File: config.mk
export PLATFORM = ihp-sg13g2
export DESIGN_NAME = lpm_deshiftreg_16_right
export DESIGN_NICKNAME = d
export VERILOG_FILES = /design/src/rtl/lpm_deshiftreg_16_right.sv
export SDC_FILE = /design/constraint.sdc
export NUM_CORES = 1
export LEC_CHECK = 0
export BUFFER_PORTS_ARGS = -buffer_cell sg13g2_buf_1
export CORE_ASPECT_RATIO = 0.75
export CORE_MARGIN = 20
export CORE_UTILIZATION = 59
export DETAILED_ROUTE_END_ITERATION = 7
export HOLD_SLACK_MARGIN = 0.1
export PLACE_DENSITY = 0.87
export SETUP_SLACK_MARGIN = 0.15
export SLEW_MARGIN = 5
export SYNTH_ARGS = -nofsm -noshare
export SYNTH_HDL_FRONTEND = slang
export SYNTH_SLANG_ARGS = --single-unit
File: constraint.sdc
create_clock -name Clock -period 1.9 [get_ports Clock]
set_input_delay 0.285 -clock Clock [delete_from_list [all_inputs] [get_ports Clock]]
set_output_delay 0.285 -clock Clock [all_outputs]
set_load 0.005 [all_outputs]
File: src/rtl/lpm_deshiftreg_16_right.sv
// Serial-in/parallel-out receiver: frames words with Start, counts bits and
// presents each completed word in a holding register with Valid/Ack and sticky Overrun.
module lpm_deshiftreg_16_right #(
   parameter int    lpm_width     = 16,
   parameter string lpm_direction = "RIGHT"
) (
   input  logic                 Clock,
   input  logic                 Sclr,
   input  logic                 Enable,
   input  logic                 ShiftIn,
   input  logic                 Start,
   input  logic                 Ack,
   output logic [lpm_width-1:0] Q,
   output logic                 Valid,
   output logic                 Busy,
   output logic                 Overrun
);

   localparam int CNT_W = (lpm_width > 2) ? $clog2(lpm_width) : 1;
   localparam logic [CNT_W-1:0] CNT_LAST = CNT_W'(lpm_width - 1);
   localparam bit IS_LEFT = (lpm_direction == "LEFT");

   typedef enum logic {IDLE, SHIFT} state_t;

   state_t               state_q, state_d;
   logic [lpm_width-1:0] sr_q, sr_d;
   logic [CNT_W-1:0]     cnt_q, cnt_d;
   logic [lpm_width-1:0] q_q, q_d;
   logic                 valid_q, valid_d;
   logic                 overrun_q, overrun_d;
   logic [lpm_width-1:0] shifted;

   always_comb begin
      if (IS_LEFT) shifted = {sr_q[lpm_width-2:0], ShiftIn};
      else         shifted = {ShiftIn, sr_q[lpm_width-1:1]};
   end

   always_comb begin
      state_d   = state_q;
      sr_d      = sr_q;
      cnt_d     = cnt_q;
      q_d       = q_q;
      valid_d   = valid_q;
      overrun_d = overrun_q;

      // The Ack clear comes first so a completion on the same edge can re-set Valid.
      if (valid_q && Ack) valid_d = 1'b0;

      if (Enable) begin
         if (Start) begin
            sr_d    = shifted;
            cnt_d   = CNT_W'(1);
            state_d = SHIFT;
         end else if (state_q == SHIFT) begin
            sr_d = shifted;
            if (cnt_q == CNT_LAST) begin
               cnt_d   = '0;
               state_d = IDLE;
               if (!valid_q || Ack) begin
                  q_d     = shifted;
                  valid_d = 1'b1;
               end else begin
                  overrun_d = 1'b1;
               end
            end else begin
               cnt_d = cnt_q + CNT_W'(1);
            end
         end
      end
   end

   always_ff @(posedge Clock) begin
      if (Sclr) begin
         state_q   <= IDLE;
         sr_q      <= '0;
         cnt_q     <= '0;
         q_q       <= '0;
         valid_q   <= 1'b0;
         overrun_q <= 1'b0;
      end else begin
         state_q   <= state_d;
         sr_q      <= sr_d;
         cnt_q     <= cnt_d;
         q_q       <= q_d;
         valid_q   <= valid_d;
         overrun_q <= overrun_d;
      end
   end

   assign Q       = q_q;
   assign Valid   = valid_q;
   assign Busy    = (state_q == SHIFT);
   assign Overrun = overrun_q;

endmodule

# After elaboration in Yosys (flattened, before gate mapping)

Index checks and enable logic that the tools add are counted.

Register bits after elaboration: 39
Logic and storage cells: 31
Output and inout bits: 19
Input bits: 6

Reductions and logical operators: 7
Equality and inequality tests: 1
Add/subtract/negate cells: 1
Mux-type cells: 14
Bitwise gates (word level): 2

Operators with widths:

| cell                | count |
|---|---|
| $mux 16             | 2 |
| $mux 4              | 3 |
| $reduce_and 5->1    | 2 |
| $mux 1              | 9 |
| $add 4x1->4 const B | 1 |
| $eq 4x4->1 const B  | 1 |
| $not 1->1           | 2 |
| $reduce_and 2->1    | 1 |
| $reduce_bool 2->1   | 1 |
| $logic_and 1x1->1   | 1 |
| $logic_not 1->1     | 1 |
| $logic_or 1x1->1    | 1 |

# Logic depth before layout (Yosys ltp)

Gate-level depths: netlist of run 1.

Depth after elaboration: 7
Gate-level depth with buffers: 6
Gate-level depth less buffers: 3

# Least setup slack after synthesis of run 1

No wires, ideal clock.

Path kind: input-to-reg
From: input Enable
To: register q_q[6], in the netlist Q[6]
Data arrival time: 1.139 ns
Buffers on the path: 1
Stages on the path: 4
Library setup time: 0.122 ns
Slack: 0.639 ns
Data required time: 1.778 ns
Cell sequence: nand4_1 -> nor3_2 -> buf_8 -> mux2_1

Cells in the longest elaborated chain, start to end: 1

Ends and longest elaborated chain:

| item                       | RTL line | RTL |
|---|---|---|
| start: declaration         | 9        | `input logic Enable,` |
| $reduce_and 5->1 (no line) | -        |  |
| end signal: assignment     | 84       | `q_q <= q_d;` |
| end: declaration           | 28       | `logic [lpm_width-1:0] q_q, q_d;` |

No other way between the ends.
A chain may end at the register's enable or synchronous reset.

# Final worst setup path of run 1

From: input Enable
To: register q_q[4], in the netlist Q[4]

Same word-level chain as after synthesis.

==> results of run 1 <==
cell type report:
| type | instances | share of cell area (%) |
|---|---|---|
| clock buffer | 9 | 3.363 |
| clock inverter | 2 | 0.2802 |
| inverter | 4 | 0.5605 |
| multi-input combinational | 107 | 33.49 |
| sequential | 38 | 47.92 |
| tie | 38 | 7.099 |
| timing repair buffer | 39 | 7.286 |
registers in the layout (all words and copies together), names as in the netlist:
register,cells
Busy,1
Q,16
Overrun,1
sr_q,15
cnt_q,4
Valid,1
critical path, stage by stage:
cell,delay [ns]
buf_1,0.12
nand4_1,0.15
buf_1,0.16
nor3_2,0.16
buf_1,0.25
mux2_2,0.23
power groups by stage:
| stage | sequential, uW | clock, uW | combinational (uW) |
|---|---|---|---|
| final | 1090 | 349 | 53.5 |
| after global routing | 1090 | 384 | 60.0 |
| after detailed placement | 1100 | 0 | 51.0 |
| after CTS | 1090 | 360 | 51.2 |
| after floorplan | 1100 | 0 | 39.3 |
| after global placement | 1100 | 0 | 48.8 |
per-stage QoR:
stage | hold slack, ns | total power (uW) | worst slack (ns) | util, %
floorplan | 0.2774 | 1141 | 0.6393 | -
global placement | 0.2775 | 1151 | 0.4744 | 72.03
detailed placement | 0.2974 | 1154 | 0.4251 | 72.03
CTS | 0.3102 | 1501 | 0.6480 | 74.76
global route | 0.3261 | 1533 | 0.5859 | 74.76
finish | 0.3041 | 1492 | 0.6443 | 74.76
placed cells by master (no fill, tap or decap), drive strengths merged:
cell type   n
nor2b      50
buf        48
dfrbpq     38
tiehi      38
mux2       31
o21ai       6
inv         6
a21oi       4
or3         3
nor3        3
nand2       2
a221oi      2
nand4       1
nor2        1
nand3b      1
nand2b      1
nand3       1
or4         1
cell families (layout without fill, tap and decap cells):
family | after synthesis | after routing | synth area share [%]
other cells | 1 | 38 | 0.2211
flops | 38 | 38 | 56.72
mux | 31 | 31 | 17.47
compound gates | 12 | 12 | 3.648
buf+inv | 14 | 54 | 3.427
simple gates | 64 | 64 | 18.52
layer usage:
metal	vias to the layer above	GRT usage, %	share of wire (%)	routed length [um]
Metal5	-	0	0	0
Metal4	0	0	0.95	48
Metal3	10	7.897	39	1964
Metal2	548	16.53	60	3027
Metal1	684	-	-	-
worst min-delay path by stage:
stage            start       end  slack [ns]
3_5_place_dp   Overrun   Overrun        0.30
6_report       Overrun   Overrun        0.30
2_1_floorplan  Overrun   Overrun        0.28
3_3_place_gp   Overrun   Overrun        0.28
4_1_cts        Overrun   Overrun        0.31
5_1_grt         Enable  cnt_q[3]        0.33
==> impl_metrics.yaml, run 1 <==
run_status:
  status: "complete, no violations"
sta:
  grt_setup_unrepaired: "false"
  skew_ns: 0.005090
  slew_violations: 0
  finalSetupTns_ns: 0
  hold_viol: 0
  max_slew_margin_pct: 88.28
  setup_viol: 0
  period_share_pct: 66.09
  worst_pin_slew_ns: 0.2939
  fin_crit_ns: 1.256
  drv_fanout: 0
  timing.fmax_mhz: 796.4
floorplanning:
  dieArea_um2: 13190
  die_y_um: 104.6
  core_um2: 5196
  start_util_pct: 63.16
  num_tap_cells: 0
  fp-row-count: 16
  die_w_um: 126.1
  pin_count: 25
logic_synthesis:
  yosysTopAreaCell: "dfrbpq_1"
  yosysMostFrequentCell: "nor2b_1"
  synth.distinct_cells: 23
  yosysTopAreaCellShare_pct: 56.72
  yosysSeqAreaShare_pct: 56.72
  synth-main-ff-cell: "dfrbpq_1"
  synth_seq_cells: 38
  synthTopCellsByCount: "nor2b_1, dfrbpq_1, mux2_1"
  synth_area_leaders: "dfrbpq_1, mux2_1, nor2b_1"
  synth_area_um2: 3282
  yosysWarnings: 1
  synth_area_per_cell_um2: 20.51
  synth_cells: 160
clocking:
  cts_tree: "done"
  root_buffer: "buf_4"
  cts_hold_buf: 0
  cts_buffers: 9
  clk_pin_slew_worst_paths_ns: 0.04
  cts.path.max_buffers: 2
  h-tree-depth: 3
  cts_sinks: 38
  cts_setup_buffers: 0
  ctsResizeCount: 0
  clock_latency_ns: 0.22
critical_path:
  end_kind: "flip-flop"
  ff2ff_setup_slack_ns: 0.65
  worstRegToRegCells: 5
  cp.required_ns: 2.00
  cp-start-kind: "primary input"
  path_class: "in2reg"
  reg2reg_to: "Q[4]"
  crit_end: "Q[4]"
  path_max_fanout: 8
  startpoint: "Enable"
  cp.arrival_ns: 1.36
  r2r-start: "cnt_q[1]"
layout:
  fillCellCount: 224
  final-seq-area_um2: 1862
  drive_gt1_share_pct: 7.595
  finalNonFillerCells: 237
  n_antenna_cell: 0
  multi_input_area_um2: 1301
  synthToLayoutAreaGrowth_pct: 18.35
  fin_area_um2: 3885
  fin_nets: 243
route:
  firstDrtPassIters: 4
  drtAntennaViolNets: 0
  detail_route.wl_per_cell_um: 21.27
  wl_um: 5040
  drt_iter0_markers: 38
  num_vias: 1242
  drc: 0
  vias_per_cell: 5.241
placement:
  port_buffers: 24
  dpl.cell_count: 226
  place_area_um2: 3743
  dp_hpwl_um: 3954
  gp_congestion: 0.4771
global_routing:
  antenna_found_initial: 0
  grt-ovfl-total: 0
  grt_max_degree: 9
  grt_pass1_wl_um: 8344
  track_usage_pct: 5.813
  grt_pass1_vias: 1348
pwr:
  ir_worst_vdd_uv: 4438
  power_leakage_uw: 0.1005
  internal_power_uw: 1283
  switching_power_uw: 209.8
  seq_power_share_pct: 73.0
  powerDensity_nw_per_um2: 384.2
  clock_power_share_pct: 23.4
  pwr-share-comb_pct: 3.6
  switching_share_pct: 14.06
run:
  cap_violations: 0
min_path:
  holdPathStages: 2
  worstHoldPathType: "reg2reg"
Power figures use the tool's default switching activity.
==> inputs of run 2 (changes only) <==
CORE_UTILIZATION = 57   (was 59)
PLACE_DENSITY = 0.84   (was 0.87)
clock period = 1.2 ns   (was 1.9 ns; I/O delays follow)
==> run 2 against run 1 <==
Effect of this change:
- final area is 5.6% higher
- core utilization increased by 2.9 points
- routed wire length increased by 3.3%
- clock skew about the same
- highest routed layer unchanged
- cell count increased by 5.9%
==> impl_metrics.yaml, run 2 (synthesis results as in run 1) <==
layout:
  fillCellCount: 216
  synthToLayoutAreaGrowth_pct: 24.93
  final-seq-area_um2: 1865
  layout_common_cells: "nor2b_1, buf_1, tiehi"
  finalNonFillerCells: 251
  fin_nets: 252
  drive_gt1_share_pct: 12.35
  layout_commonest_cell: "nor2b_1"
  n_antenna_cell: 0
  multi_input_area_um2: 1301
  largest_reg_flops: 16
pwr:
  powerDensity_nw_per_um2: 595.9
  ir_worst_vdd_uv: 3225
  power_leakage_uw: 0.09934
placement:
  gp_congestion: 0.4821
  dp_hpwl_um: 4002
  port_buffers: 24
  dpl.cell_count: 230
floorplanning:
  die_w_um: 127.6
  die_y_um: 105.7
  core_um2: 5284
  fp-row-count: 16
  start_util_pct: 62.12
  pin_count: 25
  dieArea_um2: 13490
  num_tap_cells: 0
critical_path:
  cp.required_ns: 1.31
  cp-start-kind: "flip-flop"
  end_kind: "flip-flop"
  path_class: "reg2reg"
  path_max_fanout: 5
  cp.arrival_ns: 1.13
global_routing:
  grt_pass1_vias: 1355
  grt_max_degree: 9
  track_usage_pct: 5.844
  grt-ovfl-total: 0
  antenna_found_initial: 0
  grt_pass1_wl_um: 8474
sta:
  grt_setup_unrepaired: "true"
  slew_violations: 0
  finalSetupTns_ns: 0
  hold_viol: 0
  fin_crit_ns: 1.023
  period_share_pct: 85.25
  max_slew_margin_pct: 93.14
  skew_ns: 0.005525
  drv_fanout: 0
  worst_pin_slew_ns: 0.1721
  setup_viol: 0
  timing.fmax_mhz: 977.5
clocking:
  root_buffer: "buf_4"
  h-tree-depth: 3
  cts_hold_buf: 0
  cts.path.max_buffers: 2
  clock_latency_ns: 0.23
  cts_tree: "done"
  cts_sinks: 38
  cts_buffers: 9
  clk_pin_slew_worst_paths_ns: 0.04
route:
  firstDrtPassIters: 4
  drt-metal2-wl_um: 3038
  drt_iter0_markers: 62
  num_vias: 1277
  drtAntennaViolNets: 0
  wl_um: 5207
  vias_per_cell: 5.088
  metal3_length_um: 2070
  wl_metal4_um: 97
  detail_route.wl_per_cell_um: 20.75
  drc: 0
run_status:
  status: "complete, no violations"
min_path:
  worstHoldPathType: "in2reg"
run:
  cap_violations: 0
-- run 2: critical path, cell delays in order, from the launching register on --
cell	delay, ns
dfrbpq_2	0.20
nand4_1	0.18
nor3_2	0.14
buf_8	0.12
buf_1	0.09
mux2_2	0.18
-- run 2: power breakdown --
group | internal [uW] | total (uW) | switching, uW
combinational | 39.8 | 95.3 | 55.4
clock | 326 | 625 | 299
sequential | 1720 | 1720 | 3.91
-- run 2: metal layers --
metal   vias to the layer above  global-route usage (%)  part of all wire [%]
Metal1                      705                       -                     -
Metal2                      552                   15.38                    58
Metal3                       20                   8.840                    40
Metal4                        0                       0                   1.9
Metal5                        -                       0                     0
-- run 2: worst paths after layout --
check	start	end	slack [ns]	cells past startpoint
setup reg to reg	cnt_q[0]	Q[4]	0.18	5
setup / recovery	cnt_q[0]	Q[4]	0.18	5
hold reg to reg	Overrun	Overrun	0.30	2
hold / removal	ShiftIn	sr_q[15]	0.23	3
-- run 2: final cells by class --
type	count	share of cell area (%)
clock buffer	14	4.071
clock inverter	2	0.2655
inverter	4	0.5310
multi-input combinational	107	31.73
sequential	38	45.49
tie	38	6.726
timing repair buffer	48	11.19
-- run 2: through the flow --
step                      hold slack [ns]  setup WS, ns  area [um^2]  util, %  total power, uW
after floorplan                    0.2663       0.03959         3562        -             1809
after global placement             0.2789       0.05990         3803    71.98             1828
after detailed placement           0.2879      0.006789         3803    71.98             1831
after CTS                          0.2175        0.1448         4006    75.82             2444
after global routing               0.2162        0.1036         4101    77.61             2512
final                              0.2279        0.1770         4101    77.61             2443
-- run 2: what timing repair did --
action,4_1_cts,5_1_grt
gates resized for setup,1,7
pin swaps,1,3
endpoints found under the setup margin,22,29
setup buffers,1,4
==> inputs of run 3 (changes only) <==
CELL_PAD_IN_SITES_DETAIL_PLACEMENT = 1   (was unset)
CELL_PAD_IN_SITES_GLOBAL_PLACEMENT = 2   (was unset)
CORE_UTILIZATION = 40   (was 57)
PLACE_DENSITY = 0.83   (was 0.84)
==> run 3 against run 2 <==
Effect of this change:
- via count increased by 2.0%
- fmax shrank 0.18%
- core utilization fell by 26 points
- final area down 0.53%
- cell count up 0.80%
- global-route usage is 1.2 points lower
- sequential power is essentially flat
- register-to-register slack hardly changed
- critical path type unchanged
==> impl_metrics.yaml, run 3 (synthesis results as in run 1) <==
floorplanning:
  pin_count: 25
  die_y_um: 118.5
  num_tap_cells: 0
  dieArea_um2: 17130
  fp-row-count: 20
  start_util_pct: 41.68
  core_um2: 7875
  die_w_um: 144.6
sta:
  slew_violations: 0
  finalSetupTns_ns: 0
  setup_viol: 0
  fin_crit_ns: 1.025
  skew_ns: 0.006607
  max_slew_margin_pct: 92.71
  drv_fanout: 0
  timing.fmax_mhz: 975.8
  hold_viol: 0
  period_share_pct: 85.40
  grt_setup_unrepaired: "true"
  worst_pin_slew_ns: 0.1828
critical_path:
  worstRegToRegCells: 5
  end_kind: "flip-flop"
  path_class: "reg2reg"
  ff2ff_setup_slack_ns: 0.18
  crit_chain: "nand4_1 > nor3_2 > buf_2 > buf_8 > mux2_1"
  cp.depth: 5
  cp_num_buf_inv: 2
  cpPeakStageDelay_ns: 0.20
  reg2reg_to: "Q[8]"
  slowest_stage: "dfrbpq_2"
  cp-start-kind: "flip-flop"
  cp.arrival_ns: 1.13
  r2r-start: "cnt_q[0]"
  crit_end: "Q[8]"
  path_max_fanout: 7
  cp.required_ns: 1.30
  cp_top_family: "simple AND/OR/NAND/NOR gates"
  startpoint: "cnt_q[0]"
layout:
  layout_common_cells: "nor2b_1, buf_1, tiehi"
  n_antenna_cell: 0
  largest_reg_flops: 16
  synthToLayoutAreaGrowth_pct: 24.27
  layout_commonest_cell: "nor2b_1"
  drive_gt1_share_pct: 11.46
  fin_nets: 255
route:
  wl_um: 5514
  num_vias: 1302
  firstDrtPassIters: 4
  highest_layer: "Metal5"
  drt_iter0_markers: 45
  vias_per_cell: 5.146
  drc: 0
  metal3_length_um: 2247
  wl_metal4_um: 36
  drtAntennaViolNets: 0
  drt-metal2-wl_um: 3222
  detail_route.wl_per_cell_um: 21.79
global_routing:
  grt_max_degree: 9
  grt-ovfl-total: 0
  grt_pass1_wl_um: 8848
  antenna_found_initial: 0
  track_usage_pct: 4.678
  grt_pass1_vias: 1391
pwr:
  total_power_uw: 2436
  power_leakage_uw: 0.2310
  powerDensity_nw_per_um2: 597.2
  ir_worst_vdd_uv: 6471
clocking:
  cts_hold_buf: 0
  cts_sinks: 38
  h-tree-depth: 3
  clock_latency_ns: 0.23
  root_buffer: "buf_4"
  cts_tree: "done"
  cts_buffers: 9
  cts.path.max_buffers: 2
  clk_pin_slew_worst_paths_ns: 0.04
min_path:
  worstHoldPathType: "in2reg"
  holdPathStages: 2
placement:
  port_buffers: 24
  gp_congestion: 0.4978
  dp_hpwl_um: 4213
run:
  cap_violations: 0
run_status:
  status: "complete, no violations"
-- run 3: cell types whose count changed in the layout (fill, tap and decap cells not counted) --
cell and delta:
dfrbpq_2 +1, buf_2 -1, dfrbpq_1 -1, buf_4 -2, buf_16 -1, buf_8 +1, buf_1 +5
-- run 3: worst register-to-register path: stages, from the launching register on --
cell      delay, ns
dfrbpq_2       0.20
nand4_1        0.17
nor3_2         0.16
buf_2          0.12
buf_8          0.08
mux2_1         0.17
-- run 3: layer usage --
layer | track usage [%] | vias up
Metal3 | 7.062 | 14
Metal2 | 12.39 | 574
Metal1 | - | 712
Metal4 | 0 | 2
Metal5 | 0 | -
-- run 3: timing repair --
item / 4_1_cts / 5_1_grt
setup buffers: 4 / 5
setup endpoints to repair: 28 / 16
pin swaps: 3 / 2
gates resized for setup: 2 / 4
-- run 3: report_power, final --
part	switching [uW]	total (uW)	internal [uW]
Combinational	56.4	101	44.4
Clock	292	609	317
Sequential	5.71	1730	1720
-- run 3: final cells by class --
type / instances / area (um^2)
inverter: 4 / 21.77
tie: 38 / 275.8
clock buffer: 13 / 159.7
multi-input combinational: 107 / 1301
clock inverter: 2 / 10.89
timing repair buffer: 51 / 442.7
sequential: 38 / 1867
fill: 540 / 3796
-- run 3: through the flow --
step | setup slack (ns) | area [um^2] | utilization (%) | hold slack (ns) | std cells
final | 0.1752 | 4079 | 51.80 | 0.1670 | 253
after CTS | 0.1468 | 4021 | 51.06 | 0.1617 | 248
after floorplan | 0.03959 | 3562 | - | 0.2663 | 197
after detailed placement | 0.02983 | 3810 | 48.39 | 0.2928 | 229
after global routing | 0.09737 | 4079 | 51.80 | 0.1625 | 253
after global placement | 0.04927 | 3810 | 48.39 | 0.2776 | 229
-- run 3: worst min-delay path by stage --
stage	slack (ns)	end	startpoint
final	0.17	cnt_q[3]	Start
after global routing	0.16	cnt_q[3]	Start
after CTS	0.16	cnt_q[3]	Start
after detailed placement	0.29	Overrun	Overrun
after global placement	0.28	Overrun	Overrun
after floorplan	0.27	cnt_q[2]	Enable
